[config.mk]
export PLATFORM = ihp-sg13g2
export DESIGN_NAME = sdram_arbiter
export DESIGN_NICKNAME = d
export VERILOG_FILES = /design/src/rtl/sdram_arb_pkg.sv /design/src/rtl/sdram_arb_tag_fifo.sv /design/src/rtl/sdram_arbiter.sv
export SDC_FILE = /design/constraint.sdc
export NUM_CORES = 1
export LEC_CHECK = 0
export BUFFER_PORTS_ARGS = -buffer_cell sg13g2_buf_2
export CAP_MARGIN = 15
export CORE_MARGIN = 20
export CORE_UTILIZATION = 43
export DETAILED_ROUTE_END_ITERATION = 7
export PLACE_DENSITY_LB_ADDON = 0.1
export SETUP_SLACK_MARGIN = 0.3
export SLEW_MARGIN = 20
export SYNTH_ARGS = -nofsm -noshare
export SYNTH_HDL_FRONTEND = slang
export SYNTH_SLANG_ARGS = --single-unit
export TNS_END_PERCENT = 1
[constraint.sdc]
create_clock -name clk_clk -period 1.77 [get_ports clk_clk]
set_clock_uncertainty 0.1 [all_clocks]
set_input_delay 0.354 -clock clk_clk [delete_from_list [all_inputs] [get_ports clk_clk]]
set_output_delay 0.354 -clock clk_clk [all_outputs]
set_load 0.01 [all_outputs]
[src/rtl/sdram_arb_pkg.sv]
// Shared types for the two-requester SDRAM arbiter: FSM states, requester ID
// and the grant-selection helper used by the top level.
package sdram_arb_pkg;

  localparam int NUM_REQ = 2;

  typedef enum logic [1:0] {
    ST_IDLE  = 2'd0,
    ST_ISSUE = 2'd1,
    ST_ACK   = 2'd2
  } arb_state_e;

  typedef logic [0:0] req_id_t;

  // Round-robin favours the requester not granted last; priority mode always favours r0.
  function automatic req_id_t pick_winner(input logic i_elig0, input logic i_elig1,
                                          input req_id_t i_last, input logic i_prio);
    req_id_t v_pick;
    if (i_elig0 && i_elig1) begin
      v_pick = i_prio ? 1'b0 : ~i_last;
    end else if (i_elig0) begin
      v_pick = 1'b0;
    end else begin
      v_pick = 1'b1;
    end
    return v_pick;
  endfunction

endpackage

[src/rtl/sdram_arb_tag_fifo.sv]
// Small FIFO of requester IDs for reads in flight; routes read returns in issue order.
// A push while full is only taken when a pop frees the slot in the same cycle.
module sdram_arb_tag_fifo
  import sdram_arb_pkg::*;
#(
  parameter int DEPTH = 4
) (
  input  logic    i_clk,
  input  logic    i_rst,
  input  logic    i_push,
  input  req_id_t i_push_id,
  input  logic    i_pop,
  output req_id_t o_head,
  output logic    o_full,
  output logic    o_empty
);

  localparam int AW = $clog2(DEPTH);
  localparam int CW = AW + 1;

  req_id_t         r_mem [DEPTH];
  logic [AW-1:0]   r_wptr;
  logic [AW-1:0]   r_rptr;
  logic [CW-1:0]   r_count;
  logic            w_do_push;
  logic            w_do_pop;

  assign o_full    = (r_count == CW'(DEPTH));
  assign o_empty   = (r_count == CW'(0));
  assign o_head    = r_mem[r_rptr];
  assign w_do_pop  = i_pop & ~o_empty;
  assign w_do_push = i_push & (~o_full | w_do_pop);

  // Pointer and occupancy tracking.
  always_ff @(posedge i_clk or posedge i_rst) begin
    if (i_rst) begin
      r_wptr  <= AW'(0);
      r_rptr  <= AW'(0);
      r_count <= CW'(0);
    end else begin
      if (w_do_push) r_wptr <= r_wptr + AW'(1);
      if (w_do_pop)  r_rptr <= r_rptr + AW'(1);
      case ({w_do_push, w_do_pop})
        2'b10:   r_count <= r_count + CW'(1);
        2'b01:   r_count <= r_count - CW'(1);
        default: r_count <= r_count;
      endcase
    end
  end

  // Storage needs no reset: entries are only read once the count covers them.
  always_ff @(posedge i_clk) begin
    if (w_do_push) r_mem[r_wptr] <= i_push_id;
  end

endmodule

[src/rtl/sdram_arbiter.sv]
// Two-requester arbiter in front of an SDRAM controller; read returns routed via a tag FIFO.
// Define SDRAM_ARB_PRIO_EN for strict r0 priority; otherwise grants are round-robin.
module sdram_arbiter
  import sdram_arb_pkg::*;
#(
  parameter int ADDR_W   = 25,
  parameter int DATA_W   = 16,
  parameter int MAX_PEND = 4
) (
  input  logic                clk_clk,
  input  logic                reset_reset,
  input  logic [ADDR_W-1:0]   r0_address,
  input  logic                r0_read,
  input  logic                r0_write,
  input  logic [DATA_W-1:0]   r0_writedata,
  input  logic [DATA_W/8-1:0] r0_byteenable,
  output logic                r0_waitrequest,
  output logic [DATA_W-1:0]   r0_readdata,
  output logic                r0_readdatavalid,
  input  logic [ADDR_W-1:0]   r1_address,
  input  logic                r1_read,
  input  logic                r1_write,
  input  logic [DATA_W-1:0]   r1_writedata,
  input  logic [DATA_W/8-1:0] r1_byteenable,
  output logic                r1_waitrequest,
  output logic [DATA_W-1:0]   r1_readdata,
  output logic                r1_readdatavalid,
  output logic [ADDR_W-1:0]   s_address,
  output logic                s_read,
  output logic                s_write,
  output logic [DATA_W-1:0]   s_writedata,
  output logic [DATA_W/8-1:0] s_byteenable,
  input  logic                s_waitrequest,
  input  logic [DATA_W-1:0]   s_readdata,
  input  logic                s_readdatavalid,
  output logic                tag_err
);

  localparam int BE_W = DATA_W / 8;
`ifdef SDRAM_ARB_PRIO_EN
  localparam logic PRIO_EN = 1'b1;
`else
  localparam logic PRIO_EN = 1'b0;
`endif

  arb_state_e        r_state;
  req_id_t           r_winner;
  req_id_t           r_last_grant;
  logic              r_s_read;
  logic              r_s_write;
  logic [ADDR_W-1:0] r_s_address;
  logic [DATA_W-1:0] r_s_writedata;
  logic [BE_W-1:0]   r_s_byteenable;
  logic              r_wait0;
  logic              r_wait1;
  logic              r_tag_err;

  logic              w_full;
  logic              w_empty;
  logic              w_elig0;
  logic              w_elig1;
  logic              w_push;
  req_id_t           w_pick;
  req_id_t           w_head;

  // Read+write together counts as a read, so a full tag FIFO blocks it.
  assign w_elig0 = r0_read ? ~w_full : r0_write;
  assign w_elig1 = r1_read ? ~w_full : r1_write;
  assign w_pick  = pick_winner(w_elig0, w_elig1, r_last_grant, PRIO_EN);
  assign w_push  = (r_state == ST_ISSUE) & r_s_read & ~s_waitrequest;

  // Arbitration FSM; every controller-facing and acknowledge output is registered here.
  always_ff @(posedge clk_clk or posedge reset_reset) begin
    if (reset_reset) begin
      r_state        <= ST_IDLE;
      r_winner       <= 1'b0;
      r_last_grant   <= 1'b1;
      r_s_read       <= 1'b0;
      r_s_write      <= 1'b0;
      r_s_address    <= '0;
      r_s_writedata  <= '0;
      r_s_byteenable <= '0;
      r_wait0        <= 1'b1;
      r_wait1        <= 1'b1;
    end else begin
      case (r_state)
        ST_IDLE: begin
          r_wait0 <= 1'b1;
          r_wait1 <= 1'b1;
          if (w_elig0 || w_elig1) begin
            r_winner       <= w_pick;
            r_last_grant   <= w_pick;
            r_s_address    <= w_pick[0] ? r1_address    : r0_address;
            r_s_writedata  <= w_pick[0] ? r1_writedata  : r0_writedata;
            r_s_byteenable <= w_pick[0] ? r1_byteenable : r0_byteenable;
            r_s_read       <= w_pick[0] ? r1_read : r0_read;
            r_s_write      <= w_pick[0] ? (r1_write & ~r1_read) : (r0_write & ~r0_read);
            r_state        <= ST_ISSUE;
          end
        end
        ST_ISSUE: begin
          if (!s_waitrequest) begin
            r_s_read  <= 1'b0;
            r_s_write <= 1'b0;
            r_wait0   <= r_winner[0];
            r_wait1   <= ~r_winner[0];
            r_state   <= ST_ACK;
          end
        end
        ST_ACK: begin
          r_wait0 <= 1'b1;
          r_wait1 <= 1'b1;
          r_state <= ST_IDLE;
        end
        default: begin
          r_s_read  <= 1'b0;
          r_s_write <= 1'b0;
          r_wait0   <= 1'b1;
          r_wait1   <= 1'b1;
          r_state   <= ST_IDLE;
        end
      endcase
    end
  end

  // Sticky flag for read data arriving with nothing outstanding.
  always_ff @(posedge clk_clk or posedge reset_reset) begin
    if (reset_reset) begin
      r_tag_err <= 1'b0;
    end else if (s_readdatavalid && w_empty) begin
      r_tag_err <= 1'b1;
    end
  end

  sdram_arb_tag_fifo #(
    .DEPTH (MAX_PEND)
  ) u_tag_fifo (
    .i_clk     (clk_clk),
    .i_rst     (reset_reset),
    .i_push    (w_push),
    .i_push_id (r_winner),
    .i_pop     (s_readdatavalid),
    .o_head    (w_head),
    .o_full    (w_full),
    .o_empty   (w_empty)
  );

  assign s_address        = r_s_address;
  assign s_read           = r_s_read;
  assign s_write          = r_s_write;
  assign s_writedata      = r_s_writedata;
  assign s_byteenable     = r_s_byteenable;
  assign r0_waitrequest   = r_wait0;
  assign r1_waitrequest   = r_wait1;
  assign tag_err          = r_tag_err;
  assign r0_readdata      = s_readdata;
  assign r1_readdata      = s_readdata;
  assign r0_readdatavalid = s_readdatavalid & ~w_empty & ~w_head[0];
  assign r1_readdatavalid = s_readdatavalid & ~w_empty &  w_head[0];

endmodule

==> impl_metrics.yaml, run 1 <==
outcome:
  outcome: "finished, violations left"
  violations: "fanout limit"
cts:
  clk_latency_ns: 0.33
  clkTransAtPathRegs_ns: 0.03
  cts_hold_buf: 0
  cts_made_buffers: 17
  clockBufferDepth: 2
  cts.sinks: 63
  cts_tree: "done"
  h-tree-depth: 4
  root_buffer: "buf_4"
setup_path:
  r2r-start: "u_tag_fifo.r_count[0]$_DFFE_PP0P_"
  ff2ff_path_depth: 14
  start_kind: "flip-flop"
  cp.required_ns: 1.88
  critPathLaunch: "u_tag_fifo.r_count[0]$_DFFE_PP0P_"
  crit_type: "flip-flop to flip-flop"
  cp-end-kind: "flip-flop"
  rrSetupSlack_ns: 0.21
  cp_max_fo: 7
  cp.arrival_ns: 1.66
routing:
  metal2_length_um: 7420
  wl_per_cell_um: 26.5
  ant_nets: 0
  dr.pass1.iters: 4
  wl_metal4_um: 150
  drt_iter0_drc: 102
  via_per_inst: 5.52
  vias: 3081
  drc: 0
  routed_wl_um: 14800
  wl_metal3_um: 7220
global_routing:
  grt_start_max_net_pins: 17
  grt_pass1_wl_um: 22100
  gr-total-overflow: 0
  first_global_vias: 3337
  track_usage: 0.0768
  grt_antenna_before_repair: 0
yosys:
  synthTopCellsByCount: "63 x dfrbpq_1, 56 x inv_1, 55 x o21ai_1"
  post_synth_num_cell_types: 27
  yosysTopAreaCell: "dfrbpq_1"
  syn_inst: 378
  yosysWarningCount: 1
  synth-seq-area-share: 0.491
  synth_top_area_frac: 0.491
  synthTopCellsByArea: "dfrbpq_1 49%, a21o_1 9.3%, o21ai_1 7.9%"
  synthFlopType: "dfrbpq_1"
  yosysMostFrequentCell: "dfrbpq_1"
  avgSynthCellArea_um2: 16.6
  ys_ff_latch: 63
  synth_area_um2: 6280
timing:
  max_slew_margin: 0.912
  fin_crit_ns: 1.56
  hold_viol: 0
  drv_fanout: 1
  finalSetupViolations: 0
  tightest_slew_ns: 0.220
  clock.fmax_ghz: 0.642
  setup_tns_ns: 0
  min_period_over_period: 0.879
  rsz0062_at_grt: "true"
  slew_viol_final: 0
die:
  ios: 192
  core_area_um2: 14100
  start_util: 0.445
  die_area_um2: 25900
  fp-row-count: 31
  die_height_um: 161
  die_x_um: 161
  n_tap_cell: 0
pwr:
  powerDensity_nw_per_um2: 793
  total_power_uw: 6250
  ir_drop_uv: 10300
  leakagePower_uw: 0.435
placement:
  io_buffers: 143
  gp_congestion: 0.588
  dp_cells: 517
  dpl.hpwl_um: 11600
cells_and_area:
  areaGrowthSynthToFinish_pct: 25.4
  fin_cells: 558
  layout-drive-gt1-share: 0.333
  n_antenna_cell: 0
  final_core_util: 0.558
  nNetsFinal: 669
flow_run:
  max-cap-violations: 0
worst_hold_path:
  hold_path.startpoint: "s_waitrequest"
  holdPathStages: 2
  worst_hold_path_type: "primary input to flip-flop"
[worst paths after layout]
| kind | end |
|---|---|
| worst max-delay path | u_tag_fifo.r_rptr[1]$_DFFE_PP0P_ |
| worst min-delay path | r_state[1]$_DFFE_PP0P_ |
| max in group asynchronous | s_writedata[13]$_DFFE_PP0P_ |
| worst min register to register | tag_err$_DFFE_PP0P_ |
| min in group asynchronous | r_last_grant$_DFFE_PP1P_ |
| worst max register to register | u_tag_fifo.r_rptr[1]$_DFFE_PP0P_ |
[flip-flops by register name, indices dropped and copies added, names as in the netlist, 2 cells and up]
signal and count:
u_tag_fifo.r_rptr 2, s_address 25, u_tag_fifo.r_wptr 2, u_tag_fifo.r_count 3, r_state 2, s_writedata 16
u_tag_fifo.r_mem 4, s_byteenable 2
[worst max-delay path: stages (launching register included)]
cell and delay (ns):
dfrbpq_1 0.25, nor3_2 0.15, buf_1 0.10, buf_1 0.07
buf_1 0.06, buf_1 0.06, buf_1 0.07, buf_1 0.07
buf_1 0.07, buf_1 0.06, buf_1 0.07, buf_1 0.06
buf_1 0.07, nand3b_1 0.08, xnor2_1 0.09
[metrics by stage]
step	hold slack, ns	worst slack (ns)	area [µm²]
after floorplan	0.168	0.545	6310
final	0.0798	0.213	7880
after detailed placement	0.175	0.206	7280
after global routing	0.0551	0.0951	7880
after global placement	0.171	0.212	7280
after CTS	0.0766	0.306	7760
[cells in the final DEF (no fill, tap or decap), types with 6 or more instances in the layout]
| cell | netlist | layout |
|---|---|---|
| buf_1 | 32 | 50 |
| o21ai_1 | 55 | 55 |
| buf_8 | 9 | 19 |
| nand3_1 | 47 | 47 |
| a21oi_1 | 8 | 8 |
| dfrbpq_1 | 63 | 61 |
| buf_2 | 3 | 157 |
| inv_1 | 56 | 56 |
| nor2_1 | 6 | 6 |
| a21o_1 | 46 | 46 |
[kinds of logic (layout without fill, tap and decap cells)]
logic type | after synthesis | count (layout) | share of synthesized area
compound gates | 115 | 115 | 0.198
simple gates | 80 | 80 | 0.116
flops | 63 | 63 | 0.491
xor+xnor | 5 | 5 | 0.0116
mux | 6 | 6 | 0.0205
other cells | 1 | 4 | 0.00116
buf+inv | 108 | 285 | 0.162
[repair_timing]
| action | CTS | global route |
|---|---|---|
| resized for setup | 4 | 7 |
| pin swaps | 1 | 2 |
| setup buffers | 9 | 14 |
| endpoints found under the setup margin | 2 | 35 |
[layout make-up]
class,count,area (µm²)
multi-input cells,206,2190
flip-flops and latches,63,3090
clock inverters,1,5.44
fillers,819,6240
repair buffers,211,1870
tie cells,4,29.0
clock buffers,17,392
inverters,56,307
[where the power goes]
| group | switching, µW | total (µW) | internal, µW |
|---|---|---|---|
| logic | 1070 | 2120 | 1050 |
| registers | 249 | 3050 | 2810 |
| clock network | 395 | 1080 | 681 |
[metal layers]
| layer | part of all wire | GRT usage | vias to the layer above |
|---|---|---|---|
| Metal1 | - | - | 1644 |
| Metal2 | 0.50 | 0.175 | 1396 |
| Metal3 | 0.49 | 0.135 | 41 |
| Metal4 | 0.010 | 0.000703 | 0 |
| Metal5 | 0 | 0 | - |
No activity file was read; power rests on OpenSTA's default activity.
==> run 2, diff against run 1 <==
--- a/config.mk
+++ b/config.mk
@@ -8,7 +8,7 @@
 export BUFFER_PORTS_ARGS = -buffer_cell sg13g2_buf_2
 export CAP_MARGIN = 15
 export CORE_MARGIN = 20
-export CORE_UTILIZATION = 43
+export CORE_UTILIZATION = 30
 export DETAILED_ROUTE_END_ITERATION = 7
 export PLACE_DENSITY_LB_ADDON = 0.1
 export SETUP_SLACK_MARGIN = 0.3
==> run 2 against run 1 <==
Compared with the run above:
- the flow still finishes with violations (fanout limit)
- die area up 32%
- power rose by 12%
- first-iteration DRC count grew 17%
- clock-buffer cell count unchanged
- flip-flop and latch count unchanged
- global-route usage decreased by 1.3 points
- non-clock buffer count down 23
- hold slack gained 0.034 ns
- critical path depth is 10 lower
- sequential share of layout area down 1.0 points
- worst setup slack improved by 0.19 ns
- critical path type is now flip-flop to output port
- largest cell class unchanged
- highest routed layer unchanged
==> impl_metrics.yaml, run 2 (same netlist as run 1, synthesis figures left out) <==
flow_run:
  max-cap-violations: 0
die:
  n_tap_cell: 0
  start_util: 0.311
  die_height_um: 185
  die_x_um: 185
  core_area_um2: 20200
  fp-row-count: 37
  ios: 192
  die_area_um2: 34100
setup_path:
  critPathLaunch: "u_tag_fifo.r_count[0]$_DFFE_PP0P_"
  crit_end: "r0_readdatavalid"
  cp.required_ns: 1.32
  cp-end-kind: "output port"
  cp_max_fo: 7
  start_kind: "flip-flop"
  rrSetupSlack_ns: 0.42
  ff2ff_path_depth: 7
  crit_type: "flip-flop to output port"
  timing.rr.end: "s_address[8]$_DFFE_PP0P_"
  cp.arrival_ns: 0.91
  r2r-start: "u_tag_fifo.r_count[0]$_DFFE_PP0P_"
cells_and_area:
  fillers: 1305
  areaGrowthSynthToFinish_pct: 29.0
  largest_reg_flops: 25
  design_area_um2: 8110
  nNetsFinal: 646
  final_cell_mix: "157 x buf_2, 59 x dfrbpq_1, 56 x inv_1, 55 x o21ai_1, 47 x nand3_1"
  seq_area_um2: 3090
  n_antenna_cell: 0
  multi_input_area_um2: 2190
  layout-drive-gt1-share: 0.359
  final_common_cell: "buf_2"
routing:
  vias: 2937
  routed_wl_um: 16000
  drt_iter0_drc: 119
  wl_per_cell_um: 29.9
  ant_nets: 0
  via_per_inst: 5.49
  dr.pass1.iters: 4
  drc: 0
timing:
  drv_fanout: 1
  fin_crit_ns: 1.37
  max_slew_margin: 0.901
  rsz0062_at_grt: "true"
  setup_tns_ns: 0
  setup_ws_ns: 0.402
  hold_ws_ns: 0.114
  clock.fmax_ghz: 0.731
  min_period_over_period: 0.773
  finalSetupViolations: 0
  hold_viol: 0
  tightest_slew_ns: 0.247
  slew_viol_final: 0
placement:
  place_area_um2: 7260
  dpl.hpwl_um: 12900
  io_buffers: 143
  pre_cts_slack_ns: 0.162
  gp_congestion: 0.561
cts:
  cts_made_buffers: 17
  h-tree-depth: 4
  clk_latency_ns: 0.29
  cts.sinks: 63
  clockBufferDepth: 2
  cts_tree: "done"
  root_buffer: "buf_8"
  clkTransAtPathRegs_ns: 0.03
  cts_hold_buf: 0
global_routing:
  global_route.usage.metal4: 0.00345
  grt_antenna_before_repair: 0
  busiest_layer: "Metal2"
  grt_use_metal3: 0.102
  grtUsagemetal2: 0.155
  track_usage: 0.0634
  grt_pass1_wl_um: 23500
  grt_start_max_net_pins: 17
  gr-total-overflow: 0
  first_global_vias: 3326
worst_hold_path:
  worst_hold_path_type: "primary input to flip-flop"
outcome:
  outcome: "finished, violations left"
  violations: "fanout limit"
pwr:
  leakagePower_uw: 0.806
  powerDensity_nw_per_um2: 867
  ir_drop_uv: 10100
run 2: final cells by class:
cell class / instances / area share
clock buffer: 17 / 0.0924
sequential: 63 / 0.382
multi-input combinational: 206 / 0.270
clock inverter: 1 / 0.000671
inverter: 56 / 0.0378
tie: 4 / 0.00358
timing repair buffer: 188 / 0.214
run 2: how the worst min path moves through the flow:
stage / start / end / slack (ns) / cells after the start
after floorplan: u_tag_fifo.r_rptr[1]$_DFFE_PP0P_ / u_tag_fifo.r_rptr[1]$_DFFE_PP0P_ / 0.17 / 1
after global placement: tag_err$_DFFE_PP0P_ / tag_err$_DFFE_PP0P_ / 0.18 / 1
after detailed placement: tag_err$_DFFE_PP0P_ / tag_err$_DFFE_PP0P_ / 0.18 / 1
after CTS: s_waitrequest / r_state[1]$_DFFE_PP0P_ / 0.11 / 2
after global routing: s_waitrequest / r_state[1]$_DFFE_PP0P_ / 0.09 / 2
final: s_waitrequest / r_state[1]$_DFFE_PP0P_ / 0.11 / 2
run 2: critical path, stage by stage, from the launching register on:
cell and delay (ns):
dfrbpq_2 0.22, nor3_2 0.14, nand2b_1 0.13, nor2_1 0.05, buf_2 0.08
run 2: timing repair:
action,CTS,global route
gates cloned,0,0
pin swaps,0,3
endpoints found under the setup margin,23,46
setup buffers,1,4
gates resized for setup,2,19
run 2: layer usage:
layer | vias up | routed length [µm]
Metal5 | - | 0
Metal4 | 0 | 267
Metal3 | 32 | 7140
Metal2 | 1303 | 8610
Metal1 | 1602 | -
run 2: per-stage QoR:
step | cells | util | total power, µW
detailed placement | 512 | 0.359 | 5140
global placement | 512 | 0.359 | 5130
global route | 535 | 0.401 | 7440
CTS | 531 | 0.398 | 7060
finish | 535 | 0.401 | 7030
floorplan | 381 | - | 4580
run 2: where the power goes:
| group | switching (µW) | total (µW) | internal [µW] |
|---|---|---|---|
| clock network | 516 | 1870 | 1350 |
| logic | 1050 | 2090 | 1040 |
| registers | 255 | 3070 | 2810 |
| total | 1820 | 7030 | 5210 |
==> run 3, diff against run 2 <==
==> constraint.sdc (replaced) <==
create_clock -name clk_clk -period 1.2 [get_ports clk_clk]
set_clock_uncertainty 0.1 [all_clocks]
set_input_delay 0.24 -clock clk_clk [delete_from_list [all_inputs] [get_ports clk_clk]]
set_output_delay 0.24 -clock clk_clk [all_outputs]
set_load 0.01 [all_outputs]
==> run 3 against run 2 <==
Compared with the run above:
- the run ends with fanout limit, setup timing unresolved
- sequential share of layout area is 3.9 points lower
- worst setup slack worse by 0.46 ns
- power is 65% higher
- cell area is 13% higher
- clock-buffer cell count is 13 higher
- utilization is 5.2 points higher
- critical path type is now flip-flop to flip-flop
- largest cell class unchanged
- largest power group unchanged
- highest routed layer unchanged
==> impl_metrics.yaml, run 3 (same netlist as run 1, synthesis figures left out) <==
die:
  die_area_um2: 34100
  die_height_um: 185
  start_util: 0.311
  fp-row-count: 37
  die_x_um: 185
  core_area_um2: 20200
  ios: 192
  n_tap_cell: 0
global_routing:
  grt_antenna_before_repair: 0
  grt_start_max_net_pins: 17
  track_usage: 0.0636
  gr-total-overflow: 0
  first_global_vias: 3450
  grt_pass1_wl_um: 24000
cells_and_area:
  nNetsFinal: 679
  final_cell_mix: "136 x buf_2, 55 x o21ai_1, 53 x inv_1, 48 x buf_1, 47 x nand3_1"
  final_common_cell: "buf_2"
  design_area_um2: 9150
  fillers: 1242
  n_antenna_cell: 0
  layout-drive-gt1-share: 0.417
  areaGrowthSynthToFinish_pct: 45.6
  largest_reg_flops: 25
cts:
  h-tree-depth: 4
  cts_made_buffers: 17
  root_buffer: "buf_8"
  clkTransAtPathRegs_ns: 0.03
  clk_latency_ns: 0.29
  cts.sinks: 63
  cts_tree: "done"
  clockBufferDepth: 2
  cts_hold_buf: 0
placement:
  io_buffers: 143
  dpl.hpwl_um: 12800
  gp_congestion: 0.576
  place_area_um2: 7850
setup_path:
  cp.required_ns: 1.27
  rrSetupSlack_ns: -0.05
  cp_num_cells: 7
  timing.rr.end: "s_writedata[1]$_DFFE_PP0P_"
  crit_path_max_incr_delay_ns: 0.21
  start_kind: "flip-flop"
  crit_type: "flip-flop to flip-flop"
  r2r-start: "u_tag_fifo.r_count[2]$_DFFE_PP0P_"
  critPathTopFamily: "compound AO/OA/AOI/OAI gates"
  cp_max_fo: 6
  worst-path-buf-inv: 2
  path_cells: "and2_1, a221oi_1, buf_4, buf_8, nand3_1, o21ai_1, a21o_1"
  critPathLaunch: "u_tag_fifo.r_count[2]$_DFFE_PP0P_"
  ff2ff_path_depth: 7
  cp-end-kind: "flip-flop"
  slowest_stage: "dfrbpq_2"
  crit_end: "s_writedata[1]$_DFFE_PP0P_"
  cp.arrival_ns: 1.33
timing:
  hold_ws_ns: 0.0440
  hold_viol: 0
  min_period_over_period: 1.05
  drv_fanout: 1
  slew_viol_final: 0
  finalSetupViolations: 37
  tightest_slew_ns: 0.257
  rsz0062_at_grt: "true"
  setup_ws_ns: -0.0548
  fin_crit_ns: 1.25
  max_slew_margin: 0.898
  clock.fmax_ghz: 0.797
pwr:
  total_power_uw: 11600
  comb_power_share: 0.350
  ir_drop_uv: 16200
  pwr-share-clk: 0.253
  leakagePower_uw: 0.768
  p_seq_frac: 0.397
  p_int_uw: 8700
  powerDensity_nw_per_um2: 1270
  power.switching_uw: 2920
  p_sw_frac: 0.251
routing:
  wl_metal4_um: 96
  vias: 3121
  drt_iter0_drc: 116
  metal2_length_um: 9080
  wl_per_cell_um: 27.6
  via_per_inst: 5.37
  dr.pass1.iters: 4
  wl_metal3_um: 6860
  routed_wl_um: 16000
  drc: 0
  ant_nets: 0
worst_hold_path:
  worst_hold_path_type: "primary input to flip-flop"
flow_run:
  max-cap-violations: 0
outcome:
  outcome: "finished, violations left"
  violations: "fanout limit, setup timing"
==> run 3: cell count changes in the layout (fill, tap and decap cells not counted), moves of 3 or more <==
cell      before  now
buf_1         24   48
buf_2        157  136
buf_4          3    6
buf_8          5   45
dfrbpq_1      59   38
dfrbpq_2       4   25
inv_1         56   53
==> run 3: final cells by class <==
cell class,count,area [µm²],area share
Multi-Input combinational cell,206,2200,0.241
Sequential cell,63,3130,0.342
Timing Repair Buffer,221,2610,0.286
Inverter,56,323,0.0353
Clock buffer,30,844,0.0922
Clock inverter,1,5.44,0.000595
Tie cell,4,29.0,0.00317
==> run 3: what timing repair did <==
action | 4_1_cts | 5_1_grt
resized for setup | 26 | 37
setup endpoints to repair | 110 | 109
setup buffers | 4 | 0
pin swaps | 27 | 29
==> run 3: worst min-delay path by stage <==
stage / from / endpoint / slack, ns / cells past startpoint
6_report: r1_address[15] / s_address[15]$_DFFE_PP0P_ / 0.04 / 2
5_1_grt: r1_writedata[4] / s_writedata[4]$_DFFE_PP0P_ / 0.02 / 2
4_1_cts: r1_writedata[4] / s_writedata[4]$_DFFE_PP0P_ / 0.02 / 2
3_5_place_dp: tag_err$_DFFE_PP0P_ / tag_err$_DFFE_PP0P_ / 0.17 / 1
3_3_place_gp: tag_err$_DFFE_PP0P_ / tag_err$_DFFE_PP0P_ / 0.17 / 1
2_1_floorplan: u_tag_fifo.r_rptr[1]$_DFFE_PP0P_ / u_tag_fifo.r_rptr[1]$_DFFE_PP0P_ / 0.17 / 1
==> run 3: power groups by stage <==
| stage | Combinational, µW | Sequential, µW | Clock, µW |
|---|---|---|---|
| after floorplan | 2180 | 4580 | 0 |
| after global placement | 3620 | 4520 | 0 |
| after detailed placement | 3640 | 4520 | 0 |
| after CTS | 3790 | 4530 | 3000 |
| after global routing | 4420 | 4700 | 3100 |
| final | 4070 | 4610 | 2940 |
==> run 3: layer usage <==
metal / share of wire / vias to the layer above / GRT usage
Metal5: 0 / - / 0
Metal4: 0.0060 / 0 / 0.00120
Metal3: 0.43 / 32 / 0.101
Metal2: 0.57 / 1401 / 0.159
Metal1: - / 1688 / -
==> run 3: per-stage QoR <==
stage               setup TNS (ns)   util  setup slack [ns]  cells
floorplan                        0      -             0.106    381
global placement             -6.13  0.389            -0.174    546
detailed placement           -7.53  0.389            -0.204    546
CTS                          -1.84  0.439           -0.0828    581
global route                 -4.99  0.453            -0.148    581
finish                      -0.708  0.453           -0.0548    581
